File: src/rtl/lfsr_pkg.sv
// Shared types and constants for the lfsr_gen pseudo-random source.
package lfsr_pkg;

  typedef enum logic {WARM, RUN} lfsr_state_e;

  // Maximal-length Galois feedback masks for common widths
  localparam logic [7:0]  TAPS_8  = 8'hB8;
  localparam logic [15:0] TAPS_16 = 16'hB400;
  localparam logic [31:0] TAPS_32 = 32'h80200003;
  localparam logic [63:0] TAPS_64 = 64'hD800000000000000;

  localparam int DROP_W = 8;

  function automatic logic [DROP_W-1:0] sat_inc(input logic [DROP_W-1:0] v);
    return (v == '1) ? v : v + 1'b1;
  endfunction

endpackage

File: src/rtl/lfsr_gen_if.sv
// Seed, advance and number handshake bundle between a consumer (master) and lfsr_gen (slave).
interface lfsr_gen_if
  import lfsr_pkg::*;
#(
  parameter int WIDTH = 8
) ();

  logic              seed_we;
  logic [WIDTH-1:0]  seed;
  logic              enable;
  logic              req;
  logic              num_ready;
  logic              num_valid;
  logic [WIDTH-1:0]  num_out;
  logic              busy;
  logic [DROP_W-1:0] drop_cnt;

  modport master (
    output seed_we, seed, enable, req, num_ready,
    input  num_valid, num_out, busy, drop_cnt
  );

  modport slave (
    input  seed_we, seed, enable, req, num_ready,
    output num_valid, num_out, busy, drop_cnt
  );

endinterface

File: src/rtl/lfsr_leap.sv
// Combinational leap-forward: applies the Galois step STEPS times in one clock.
module lfsr_leap
  import lfsr_pkg::*;
#(
  parameter int               WIDTH = 8,
  parameter logic [WIDTH-1:0] TAPS  = WIDTH'(TAPS_8),
  parameter int               STEPS = 1
) (
  input  logic [WIDTH-1:0] state,
  output logic [WIDTH-1:0] state_next
);

  logic [WIDTH-1:0] chain [STEPS+1];

  assign chain[0] = state;

  generate
    for (genvar gi = 0; gi < STEPS; gi++) begin : g_step
      assign chain[gi+1] = (chain[gi] >> 1) ^ (chain[gi][0] ? TAPS : '0);
    end
  endgenerate

  assign state_next = chain[STEPS];

endmodule

File: src/rtl/lfsr_gen.sv
// Galois LFSR source with seed load, warm-up, leap stepping and valid/ready output.
// Optional LFSR_LOCKUP_GUARD_EN: zero seeds and an all-zero state fall back to RESET_SEED.
module lfsr_gen
  import lfsr_pkg::*;
#(
  parameter int               WIDTH      = 8,
  parameter logic [WIDTH-1:0] TAPS       = WIDTH'(TAPS_8),
  parameter int               STEPS      = 1,
  parameter logic [WIDTH-1:0] RESET_SEED = WIDTH'(8'h0C),
  parameter int               WARMUP     = 0
) (
  input logic       clk,
  input logic       rst,
  lfsr_gen_if.slave bus
);

  localparam logic [7:0]  WARM_INIT = 8'(WARMUP);
  localparam lfsr_state_e FSM_INIT  = (WARMUP != 0) ? WARM : RUN;

  lfsr_state_e       fsm_reg;
  logic [7:0]        warm_cnt_reg;
  logic [WIDTH-1:0]  lfsr_reg;
  logic              num_valid_reg;
  logic [WIDTH-1:0]  num_out_reg;
  logic              busy_reg;
  logic [DROP_W-1:0] drop_cnt_reg;

  logic [WIDTH-1:0]  leap_next;
  logic [WIDTH-1:0]  seed_eff;
  logic              accept;
  logic              refuse;
  logic              advance;
  logic              lock;

  lfsr_leap #(
    .WIDTH (WIDTH),
    .TAPS  (TAPS),
    .STEPS (STEPS)
  ) u_leap (
    .state      (lfsr_reg),
    .state_next (leap_next)
  );

  always_comb begin
    accept  = bus.req && (fsm_reg == RUN) && (!num_valid_reg || bus.num_ready);
    refuse  = bus.req && !accept;
    advance = (fsm_reg == WARM) || bus.enable;
`ifdef LFSR_LOCKUP_GUARD_EN
    seed_eff = (bus.seed == '0) ? RESET_SEED : bus.seed;
    lock     = (lfsr_reg == '0);
`else
    seed_eff = bus.seed;
    lock     = 1'b0;
`endif
  end

  always_ff @(posedge clk) begin
    if (rst) begin
      lfsr_reg      <= RESET_SEED;
      fsm_reg       <= FSM_INIT;
      warm_cnt_reg  <= WARM_INIT;
      busy_reg      <= (FSM_INIT == WARM);
      num_valid_reg <= 1'b0;
      num_out_reg   <= '0;
      drop_cnt_reg  <= '0;
    end else begin
      // Capture uses the pre-update state, so a concurrent seed load still yields the old value
      if (accept) begin
        num_out_reg   <= lfsr_reg;
        num_valid_reg <= 1'b1;
      end else if (num_valid_reg && bus.num_ready) begin
        num_valid_reg <= 1'b0;
      end

      if (refuse) drop_cnt_reg <= sat_inc(drop_cnt_reg);

      if (bus.seed_we) begin
        lfsr_reg     <= seed_eff;
        fsm_reg      <= FSM_INIT;
        warm_cnt_reg <= WARM_INIT;
        busy_reg     <= (FSM_INIT == WARM);
      end else begin
        if (lock) lfsr_reg <= RESET_SEED;
        else if (advance) lfsr_reg <= leap_next;

        if (fsm_reg == WARM) begin
          if (warm_cnt_reg == 8'd1) begin
            fsm_reg      <= RUN;
            busy_reg     <= 1'b0;
            warm_cnt_reg <= '0;
          end else begin
            warm_cnt_reg <= warm_cnt_reg - 8'd1;
          end
        end
      end
    end
  end

  assign bus.num_valid = num_valid_reg;
  assign bus.num_out   = num_out_reg;
  assign bus.busy      = busy_reg;
  assign bus.drop_cnt  = drop_cnt_reg;

endmodule

File: src/flat_wrapper.sv
// flat-port wrapper written by rule: the top's interface ports become plain ports
module lfsr_gen_flat import lfsr_pkg::*;
#(
  parameter int               WIDTH      = 8,
  parameter logic [WIDTH-1:0] TAPS       = WIDTH'(TAPS_8),
  parameter int               STEPS      = 1,
  parameter logic [WIDTH-1:0] RESET_SEED = WIDTH'(8'h0C),
  parameter int               WARMUP     = 0
)
  (clk, rst, bus_seed_we, bus_seed, bus_enable, bus_req, bus_num_ready, bus_num_valid, bus_num_out, bus_busy, bus_drop_cnt);
  lfsr_gen_if #(.WIDTH(WIDTH)) bus_i ();
  input logic clk;
  input logic rst;
  input wire logic [$bits(bus_i.seed_we)-1:0] bus_seed_we;
  input wire logic [$bits(bus_i.seed)-1:0] bus_seed;
  input wire logic [$bits(bus_i.enable)-1:0] bus_enable;
  input wire logic [$bits(bus_i.req)-1:0] bus_req;
  input wire logic [$bits(bus_i.num_ready)-1:0] bus_num_ready;
  output wire logic [$bits(bus_i.num_valid)-1:0] bus_num_valid;
  output wire logic [$bits(bus_i.num_out)-1:0] bus_num_out;
  output wire logic [$bits(bus_i.busy)-1:0] bus_busy;
  output wire logic [$bits(bus_i.drop_cnt)-1:0] bus_drop_cnt;
  assign bus_i.seed_we = bus_seed_we;
  assign bus_i.seed = bus_seed;
  assign bus_i.enable = bus_enable;
  assign bus_i.req = bus_req;
  assign bus_i.num_ready = bus_num_ready;
  assign bus_num_valid = bus_i.num_valid;
  assign bus_num_out = bus_i.num_out;
  assign bus_busy = bus_i.busy;
  assign bus_drop_cnt = bus_i.drop_cnt;
  lfsr_gen #(.WIDTH(WIDTH), .TAPS(TAPS), .STEPS(STEPS), .RESET_SEED(RESET_SEED), .WARMUP(WARMUP)) u_core (.clk(clk), .rst(rst), .bus(bus_i));
endmodule
File: config.mk
export PLATFORM = asap7
export DESIGN_NAME = lfsr_gen_flat
export DESIGN_NICKNAME = d
export VERILOG_FILES = /design/src/rtl/lfsr_pkg.sv /design/src/rtl/lfsr_gen_if.sv /design/src/rtl/lfsr_leap.sv /design/src/rtl/lfsr_gen.sv /design/src/flat_wrapper.sv
export SDC_FILE = /design/constraint.sdc
export NUM_CORES = 1
export LEC_CHECK = 0
export ABC_AREA = 1
export BUFFER_PORTS_ARGS = -buffer_cell BUFx2_ASAP7_75t_R
export CAP_MARGIN = 20
export CORE_ASPECT_RATIO = 2
export CORE_UTILIZATION = 32
export CORNER = BC
export CTS_CLUSTER_SIZE = 25
export DETAILED_ROUTE_END_ITERATION = 16
export GPL_ROUTABILITY_DRIVEN = 0
export GPL_TIMING_DRIVEN = 0
export SLEW_MARGIN = 20
export SYNTH_ARGS = -nofsm -noshare
export SYNTH_HDL_FRONTEND = slang
export SYNTH_SLANG_ARGS = --single-unit
File: constraint.sdc
# times in ps, capacitances in fF
create_clock -name clk -period 138 [get_ports clk]
set_input_delay 27.6 -clock clk [delete_from_list [all_inputs] [get_ports clk]]
set_output_delay 27.6 -clock clk [all_outputs]
set_load 1 [all_outputs]
**Word-level counts from Yosys, hierarchy flattened**

Cells that the tools add are included.
W data, S select, Z words.

- Bits in registers: 34
- Bits in latches: 0
- Bits in writable memories: 0
- ROM bits: 0
- Output and inout bits: 18
- Logic and storage cells: 33
- Memories: 0

- Add/subtract/negate cells: 2
- $mul: 0
- Divide/modulo/power cells: 0
- $lt $le $gt $ge: 0
- Eq/ne operators: 2
- Shift-type cells: 0
- Muxes and demuxes: 7
- Bitwise logic cells: 3
- Reduce and logical (&&, ||, !) cells: 13

Operators by type and width:

| kind | number |
|---|---|
| $mux W8 | 4 |
| $add A8 B1 Y8 const B | 1 |
| $eq A8 B1 Y1 const B | 1 |
| $eq A8 B8 Y1 const B | 1 |
| $sub A8 B1 Y8 const B | 1 |
| $xor A7 B8 Y8 | 1 |
| $logic_and A1 B1 Y1 | 4 |
| $reduce_bool A2 Y1 | 2 |
| $mux W1 | 3 |
| $reduce_or A3 Y1 | 1 |
| $logic_not A1 Y1 | 2 |
| $logic_or A1 B1 Y1 | 2 |
| $not A1 Y1 | 2 |
| $reduce_and A2 Y1 | 1 |
| $reduce_or A2 Y1 | 1 |

**Depth between registers and ports, before layout**

Gate-level depths: netlist of run 1.

- Depth after elaboration: 6
- Mapped depth: 6
- Mapped depth without buffers: 6

**By module**

A second synthesis of run 1 with hierarchy kept.

- Cells, all modules: 224
- Area, all modules: 28.037 µm²

Modules (own cells, without submodules):

| module | times used | cells each | area each (µm²) | sequential area each (µm²) |
|---|---|---|---|---|
| lfsr_gen | 1 | 216 | 27.148 | 9.914 |
| lfsr_leap | 1 | 8 | 0.889 | 0.000 |

**Worst setup path before layout of run 1**

No wires, ideal clock.

- Path type: reg-to-reg
- Start point: reg u_core.drop_cnt_reg[0], in the netlist u_core.bus.drop_cnt[0]
- End point: reg u_core.drop_cnt_reg[5], in the netlist u_core.bus.drop_cnt[5]
- Data arrival time: 138.0 ps
- Data required time: 123.0 ps
- Setup slack: -14.9 ps
- Cell stages (with the launch flop): 7
- Clock period less this slack: 152.9 ps
- Path through: DFFHQNx1 -> NOR2x2 -> NAND2x2 -> NOR2x1 -> INVx1 -> AOI21x1 -> NOR2x1

- Longest elaborated chain between the ends: 3

Ends and longest elaborated chain:

| what | RTL line | source |
|---|---|---|
| start, declared | lfsr_gen.sv:26 | `logic [DROP_W-1:0] drop_cnt_reg;` |
| start signal, assigned | lfsr_gen.sv:75 | `if (refuse) drop_cnt_reg <= sat_inc(drop_cnt_reg);` |
| parallel branches: the longest is 3 deep, another holds $add A8 B1 Y8 | n/a |  |

Several ways; the timed one is not identified.
A chain may end at the register's enable or synchronous reset.

**Worst setup path in the final report of run 1**

- Start point: reg u_core.drop_cnt_reg[3], in the netlist u_core.bus.drop_cnt[3]
- End point: out bus_drop_cnt[3]

RTL lines:

| what | RTL line | source |
|---|---|---|
| end, declared | flat_wrapper.sv:22 | `output wire logic [$bits(bus_i.drop_cnt)-1:0] bus_drop_cnt;` |

No word-level cell between the ends.

==> results of run 1 <==
## critical path, stage by stage, from the launching register on
cell	delay [ps]
DFFHQNx1	43
BUFx3	18
INVx2	4
BUFx3	12
## repair_timing
item / in CTS / in global routing
pin swaps: 13 / 13
endpoints found under the hold margin: 5 / 0
cloned: 1 / 1
gates resized for setup: 19 / 11
endpoints found under the setup margin: 29 / 36
hold buffers: 5 / 0
setup buffers: 26 / 12
## final timing paths
check | start | to | cells after the start | slack (ps)
setup / recovery | u_core.bus.drop_cnt[3] | bus_drop_cnt[3] | 3 | -9
hold / removal | bus_seed[5] | u_core.lfsr_reg[5] | 3 | 2
setup reg to reg | u_core.bus.drop_cnt[2] | u_core.bus.drop_cnt[1] | 7 | -9
hold reg to reg | u_core.bus.num_out[1] | u_core.bus.num_out[1] | 1 | 37
## Yosys cell counts (all sizes together)
library cell | number | area [sq um]
AOI221 | 2 | 0.408
DFFHQN | 34 | 9.91
NOR3 | 1 | 0.160
AOI21 | 27 | 3.15
INV | 40 | 1.79
BUF | 9 | 0.802
NAND3 | 1 | 0.160
NAND2 | 29 | 2.60
OAI21 | 16 | 1.87
AND4 | 3 | 0.321
AND3 | 2 | 0.175
OR2 | 1 | 0.117
OR3 | 1 | 0.0875
AOI22 | 4 | 0.583
TIELO | 1 | 0.0437
XOR2 | 7 | 1.12
OA21 | 5 | 0.510
AND2 | 2 | 0.175
AO21 | 5 | 0.437
NOR2 | 19 | 1.84
## where the power goes
group	switching (W)	leakage, nW	internal (W)
Sequential	0.0000109	5.55	0.000388
Clock	0.000135	0.886	0.000188
Combinational	0.0000685	18.2	0.0000688
## area by class of cell
| class | count | area [sq um] | share of cell area |
|---|---|---|---|
| tie cells | 1 | 0.0437 | 0.00117 |
| inverters | 40 | 1.88 | 0.0503 |
| repair buffers | 74 | 6.52 | 0.174 |
| multi-input cells | 125 | 14.2 | 0.381 |
| flip-flops and latches | 34 | 9.94 | 0.266 |
| plain buffers | 9 | 0.962 | 0.0258 |
| clock inverters | 1 | 0.0729 | 0.00195 |
| clock buffers | 7 | 0.977 | 0.0261 |
| well taps | 94 | 2.74 | 0.0734 |
## cell families (layout without fill, tap and decap cells)
kind of cell | count (synthesis) | count (layout)
compound gates | 59 | 59
xor+xnor | 7 | 7
buf+inv | 49 | 131
flops | 34 | 34
other cells | 1 | 1
simple gates | 59 | 59
## metal layers
metal,global-route usage,vias to the layer above
M5,0.0312,0
M7,0,-
M1,-,815
M3,0.117,49
M6,0,0
M4,0.0195,23
M2,0.0913,971
## stage by stage
stage / TNS (ps) / utilization / std cells
floorplan: -81.0 / - / 209
global placement: -213 / 0.387 / 332
detailed placement: -216 / 0.387 / 332
CTS: -47.9 / 0.444 / 372
global route: -127 / 0.462 / 385
finish: -58.2 / 0.462 / 385
==> flow_summary.ini, run 1 <==
[logic_synthesis]
yosys.area_share.simple = 0.214
yosysWarnings = 1
netlist_area_sq_um = 26.3
syn_avg_cell_area_sq_um = 0.126
synth-compound-area-share = 0.265
yosysSeqAreaShare = 0.378
syn_nets = 223
synthCells = 209
synth_fa_ha_area_frac = 0
synth_comb_area_leader = compound AO/OA/AOI/OAI gates
synth_seq_cells = 34
synth_xor_area_frac = 0.0428
ys_types = 27

[clock_tree]
clkLatencyLatePin_ps = 42
cts_sinks = 34
clk_pin_slew_ps = 16
numCtsBuffers = 5
root_buffer = BUFx4
htreeDepth = 2
tritoncts = done
cts_buffer_depth = 2

[global_routing]
grt_pass1_wl_um = 811
overflow = 0
grt_pass1_vias = 1928
grt_max_degree = 12
grt_use_total = 0.0534

[setup_path]
end_kind = primary output
arrival_ps = 120
path_max_fanout = 2
cp.required_ps = 110
path_class = reg -> out
critPathLaunchType = register

[layout]
areaGrowthSynthToFinish_pct = 42.3
fillerInstances = 450
nets = 304
drive_gt1_frac = 0.450
antenna_cells = 0
design_area_sq_um = 37.4
layout_commonest_cell = BUFx3
mostFrequentLayoutCells = BUFx3 (43), DFFHQNx1 (32), INVx1 (31)

[placed_design]
dp_slack_ps = -26.3
portBuffers = 29
hpwl_um = 361
placed_cell_area_sq_um = 31.3

[drt]
drt_iter0_drc = 29
dr.max_layer_used = M5
route.m3.wl_um = 264
wl_m4_um = 26
post_drt_wl_per_cell_um = 1.24
antenna_left = 0
viasPerCell = 4.83
wl_m2_um = 158
num_vias = 1858
drc = 0
drt_first_pass_iters = 2
wl_um = 479

[run]
cap_violations = 0

[timing]
fmax_mhz = 6790
holdWs_ps = 2.12
clock_skew_ps = 2.55
worst_slew_pin_slew_ps = 96.7
finalHoldViolations = 0
post-route-period-util = 1.07
period_minus_slack_ps = 147
slew_headroom = 0.698
setup_violations = 11
finalMaxSlewViolations = 0
rsz0062_at_grt = true
setup_ws_ps = -9.38

[die]
fp.coreArea_sq_um = 80.9
die_h_um = 14.8
rows = 47
floorplan.initialDensity = 0.325
ios = 32
die-area_sq_um = 124
die-width_um = 8.41

[pwr]
peakVddDrop_uv = 6080
power_density_nw_per_um2 = 23000
p_leak_nw = 24.6
power_w = 0.000859

[status]
violations = negative setup slack
status = complete, but fails checks

[min_path]
holdCritPathClass = in -> reg
Note: power is estimated with default switching activity, not from simulation.
==> run 2, diff against run 1 <==
--- a/config.mk
+++ b/config.mk
@@ -11,10 +11,12 @@
 export CORE_ASPECT_RATIO = 2
 export CORE_UTILIZATION = 32
 export CORNER = BC
+export CTS_CLUSTER_DIAMETER = 50
 export CTS_CLUSTER_SIZE = 25
 export DETAILED_ROUTE_END_ITERATION = 16
 export GPL_ROUTABILITY_DRIVEN = 0
 export GPL_TIMING_DRIVEN = 0
+export SETUP_SLACK_MARGIN = 10.0
 export SLEW_MARGIN = 20
 export SYNTH_ARGS = -nofsm -noshare
 export SYNTH_HDL_FRONTEND = slang
==> run 2 against run 1 <==
  * The run still ends with negative setup slack unresolved
  * Non-clock buffer count is 3 higher
  * Sequential share of layout area is 0.62 points lower
  * Critical path depth stayed put
  * First-iteration DRC count is 28% lower
  * Sequential power hardly changed
  * Wire length is 3.5% higher
  * Design area is 2.4% higher
  * Sequential cell count stayed put
==> flow_summary.ini, run 2 (synthesis results as in run 1) <==
[setup_path]
path_max_fanout = 2
path_cells = BUFx3, INVx2, BUFx3
path_class = reg -> out
reg2reg_setup_slack_ps = -7
reg2reg_depth = 5
cpMostUsedCell = BUFx3
cpMaxStageDelayCell = DFFHQNx1
critPathLaunch = u_core.bus.drop_cnt[3]
r2r-end = u_core.bus.drop_cnt[3]
end_kind = primary output
arrival_ps = 118
critPathLaunchType = register
max_stage_delay_ps = 42
cp.required_ps = 110
r2r_start = u_core.bus.num_valid

[die]
floorplan.initialDensity = 0.325
die-width_um = 8.41
die_h_um = 14.8
fp.coreArea_sq_um = 80.9
die-area_sq_um = 124
ios = 32
rows = 47

[pwr]
power_density_nw_per_um2 = 24400
peakVddDrop_uv = 6560
p_leak_nw = 25.7

[drt]
antenna_left = 0
post_drt_wl_per_cell_um = 1.28
drt_first_pass_iters = 2
num_vias = 1924
drc = 0
drt_iter0_drc = 21
viasPerCell = 4.96
wl_um = 496

[status]
violations = negative setup slack
status = complete, but fails checks

[min_path]
min_from = rst
holdCritPathClass = in -> reg
hold_end = u_core.lfsr_reg[2]
min_path_cells = 3

[timing]
finalMaxSlewViolations = 0
setup_ws_ps = -7.52
clock_skew_ps = 2.33
fmax_mhz = 6870
period_minus_slack_ps = 146
worst_slew_pin_slew_ps = 102
tns_ps = -73.8
finalHoldViolations = 0
post-route-period-util = 1.05
setup_violations = 16
rsz0062_at_grt = true
slew_headroom = 0.682

[placed_design]
hpwl_um = 361
portBuffers = 29
dp_slack_ps = -26.3
dp.cells = 332

[clock_tree]
numCtsBuffers = 5
cts_sinks = 34
htreeDepth = 2
cts_buffer_depth = 2
clkLatencyLatePin_ps = 42
tritoncts = done
root_buffer = BUFx4
clk_pin_slew_ps = 18

[run]
cap_violations = 0

[layout]
antenna_cells = 0
areaGrowthSynthToFinish_pct = 45.7
mostFrequentLayoutCells = BUFx3 (54), INVx1 (32), DFFHQNx1 (32)
stdcell_count = 388
layout_commonest_cell = BUFx3
final_core_util = 0.473
drive_gt1_frac = 0.449
nets = 307

[global_routing]
grt_use_total = 0.0550
grt_pass1_wl_um = 840
overflow = 0
grt_max_degree = 12
grt_pass1_vias = 1976
## run 2: what timing repair did
item,in CTS,in global routing
endpoints found under the hold margin,6,0
endpoints found under the setup margin,45,47
cloned,2,0
resized for setup,35,6
setup buffers,32,8
pin swaps,23,19
hold buffers,6,0
## run 2: layout make-up
cell class | count | area, sq um
multi-input cells | 125 | 14.2
fillers | 451 | 42.6
tie cells | 1 | 0.0437
clock buffers | 8 | 1.30
plain buffers | 9 | 1.15
inverters | 40 | 1.90
well taps | 94 | 2.74
repair buffers | 77 | 6.94
flip-flops and latches | 34 | 9.94
## run 2: worst max-delay path by stage
stage | to | slack (ps) | depth (start not counted)
after global routing | u_core.bus.drop_cnt[4] | -14 | 6
after global placement | u_core.bus.drop_cnt[4] | -26 | 5
final | bus_drop_cnt[3] | -8 | 3
after CTS | bus_drop_cnt[3] | -8 | 3
after detailed placement | u_core.bus.drop_cnt[4] | -26 | 5
after floorplan | u_core.bus.drop_cnt[1] | -11 | 5
## run 2: critical path: cells and delay by family, from the launching register on
family | cells | cell delay, ps
buffers and inverters | 3 | 34
flip-flops | 1 | 42
## run 2: layer usage
layer / up-vias / wire (um) / global-route usage / part of all wire
M1: 821 / - / - / -
M2: 1026 / 173 / 0.0959 / 0.35
M3: 53 / 273 / 0.124 / 0.55
M4: 24 / 23 / 0.0171 / 0.046
M5: 0 / 26 / 0.0295 / 0.052
M6: 0 / 0 / 0 / 0
M7: - / 0 / 0 / 0
## run 2: report_power, final
| group | internal [W] | switching (W) |
|---|---|---|
| combinational | 0.0000773 | 0.0000711 |
| clock | 0.000249 | 0.000139 |
| sequential | 0.000387 | 0.0000108 |
## run 2: metrics by stage
step / cell area, sq um / power (W) / hold slack, ps
after floorplan: 26.5 / 0.000497 / 31.2
after global placement: 31.4 / 0.000524 / 36.0
after detailed placement: 31.4 / 0.000524 / 36.5
after CTS: 37.2 / 0.000939 / 1.96
after global routing: 38.3 / 0.000958 / 2.38
final: 38.3 / 0.000934 / 2.87
==> run 3, diff against run 2 <==
--- a/config.mk
+++ b/config.mk
@@ -8,6 +8,8 @@
 export ABC_AREA = 1
 export BUFFER_PORTS_ARGS = -buffer_cell BUFx2_ASAP7_75t_R
 export CAP_MARGIN = 20
+export CELL_PAD_IN_SITES_DETAIL_PLACEMENT = 0
+export CELL_PAD_IN_SITES_GLOBAL_PLACEMENT = 1
 export CORE_ASPECT_RATIO = 2
 export CORE_UTILIZATION = 32
 export CORNER = BC
@@ -16,7 +18,9 @@
 export DETAILED_ROUTE_END_ITERATION = 16
 export GPL_ROUTABILITY_DRIVEN = 0
 export GPL_TIMING_DRIVEN = 0
+export PLACE_DENSITY_LB_ADDON = 0.1
 export SETUP_SLACK_MARGIN = 10.0
+export SKIP_LAST_GASP = 1
 export SLEW_MARGIN = 20
 export SYNTH_ARGS = -nofsm -noshare
 export SYNTH_HDL_FRONTEND = slang
==> run 3 against run 2 <==
  * The flow still finishes with violations (negative setup slack)
  * Hold slack lost 0.91 ps
  * Setup slack lost 1.3 ps
  * Die area is the same
  * Register-to-register slack lost 2 ps
  * Critical path depth grew 4
  * Clock skew grew 0.74 ps
  * Design area shrank 0.50%
  * Sequential power is essentially flat
  * Critical endpoint is now u_core.bus.drop_cnt[1]
  * Highest routed layer unchanged
==> flow_summary.ini, run 3 (synthesis results as in run 1) <==
[status]
status = complete, but fails checks
violations = negative setup slack

[layout]
nets = 303
drive_gt1_frac = 0.455
mostFrequentLayoutCells = BUFx3 (48), INVx1 (32), DFFHQNx1 (31)
layout_commonest_cell = BUFx3
stdcell_count = 384
antenna_cells = 0
areaGrowthSynthToFinish_pct = 45.0

[drt]
post_drt_wl_per_cell_um = 1.37
num_vias = 1836
viasPerCell = 4.78
drt_first_pass_iters = 2
antenna_left = 0
wl_um = 527
wl_m4_um = 21
wl_m2_um = 180
drt_iter0_drc = 19
drc = 0
route.m3.wl_um = 297

[die]
die-area_sq_um = 124
ios = 32
die_h_um = 14.8
rows = 47
fp.coreArea_sq_um = 80.9
floorplan.initialDensity = 0.325
die-width_um = 8.41

[clock_tree]
numCtsBuffers = 5
clkLatencyLatePin_ps = 42
clk_pin_slew_ps = 17
tritoncts = done
cts_buffer_depth = 2
cts_sinks = 34
root_buffer = BUFx4
htreeDepth = 2

[min_path]
min_from = bus_seed[7]
hold_end = u_core.lfsr_reg[7]
min_path_cells = 3
holdCritPathClass = in -> reg

[timing]
holdWs_ps = 1.97
clock_skew_ps = 3.08
tns_ps = -93.3
setup_ws_ps = -8.85
period_minus_slack_ps = 147
fmax_mhz = 6810
finalHoldViolations = 0
slew_headroom = 0.699
post-route-period-util = 1.06
finalMaxSlewViolations = 0
worst_slew_pin_slew_ps = 96.3
setup_violations = 20
rsz0062_at_grt = true

[setup_path]
reg2reg_setup_slack_ps = -9
r2r-end = u_core.bus.drop_cnt[1]
cp.required_ps = 170
arrival_ps = 178
reg2reg_depth = 7
cpMaxStageDelayCell = DFFHQNx2
path_max_fanout = 5
path_cells = NOR2x2, NAND2x2, INVx2, AOI21x1, BUFx6f, NAND2x1, AOI21x1
critPathLaunchType = register
path_class = reg -> reg
max_stage_delay_ps = 51
end_kind = register
r2r_start = u_core.bus.drop_cnt[0]
cpMostUsedCell = AOI21x1

[placed_design]
hpwl_um = 390
dp_slack_ps = -27.2
portBuffers = 29
dp.cells = 332

[global_routing]
overflow = 0
grt_pass1_vias = 1953
grt_use_total = 0.0580
grt_max_degree = 12
grt_pass1_wl_um = 866

[pwr]
switching_power_w = 0.000222
p_int_w = 0.000654
p_leak_nw = 25.6
peakVddDrop_uv = 7150
p_seq_frac = 0.455
power_density_nw_per_um2 = 23000
combinationalPowerShare = 0.172
power.share.clock = 0.373
switching_share = 0.254

[run]
cap_violations = 0
[run 3: changes by cell type in the layout (fill, tap and decap cells not counted), moves of 3 or more]
cell / before / now
BUFx3: 54 / 48
NAND2x1: 23 / 20
BUFx6f: 9 / 12
NAND2x2: 6 / 9
[run 3: cell type report]
cell class                      instances  area (sq um)
Buffer                                  9          1.09
Clock buffer                            7         0.977
Clock inverter                          1        0.0729
Fill cell                             472          42.8
Inverter                               40          1.88
Multi-Input combinational cell        125          14.5
Sequential cell                        34          9.96
Tap cell                               94          2.74
Tie cell                                1        0.0437
Timing Repair Buffer                   73          6.84
[run 3: worst max-delay path: cells and delay by family, from the launching register on]
| family | cells | cell delay [ps] |
|---|---|---|
| AOI/OAI and AO/OA | 2 | 20 |
| buffers and inverters | 2 | 28 |
| DFF | 1 | 51 |
| and+or+nand+nor | 3 | 36 |
[run 3: power by group through the flow]
stage	Clock [W]	Combinational, W	Sequential [W]
after detailed placement	0	0.000112	0.000413
final	0.000326	0.000151	0.000399
after global routing	0.000345	0.000158	0.000399
after global placement	0	0.000112	0.000413
after CTS	0.000335	0.000142	0.000399
after floorplan	0	0.0000849	0.000412
[run 3: worst max path at each step]
stage                                start                     end  slack [ps]  depth (start not counted)
CTS                 u_core.bus.drop_cnt[0]  u_core.bus.drop_cnt[1]          -9                          7
finish              u_core.bus.drop_cnt[0]  u_core.bus.drop_cnt[1]          -9                          7
detailed placement    u_core.bus.num_valid  u_core.bus.drop_cnt[1]         -27                          5
floorplan             u_core.bus.num_valid  u_core.bus.drop_cnt[1]         -11                          5
global route          u_core.bus.num_valid  u_core.bus.drop_cnt[1]         -16                          6
global placement      u_core.bus.num_valid  u_core.bus.drop_cnt[1]         -29                          5
[run 3: metrics by stage]
stage           util  total power (W)  area [sq um]
3_5_place_dp   0.388         0.000525          31.4
6_report       0.471         0.000876          38.1
3_3_place_gp   0.388         0.000525          31.4
4_1_cts        0.455         0.000876          36.8
2_1_floorplan      -         0.000497          26.5
5_1_grt        0.471         0.000902          38.1
[run 3: per-layer routing]
layer	GRT usage	vias up	share of wire
M6	0	0	0
M2	0.0992	958	0.34
M5	0.0278	0	0.051
M7	0	-	0
M4	0.0178	20	0.040
M3	0.134	45	0.56
M1	-	813	-
[run 3: what timing repair did]
item	in CTS	in global routing
pin swaps	9	13
setup buffers	32	7
hold endpoints to repair	5	0
cloned	2	0
gates resized for setup	37	14
hold buffers	5	0
endpoints found under the setup margin	47	47
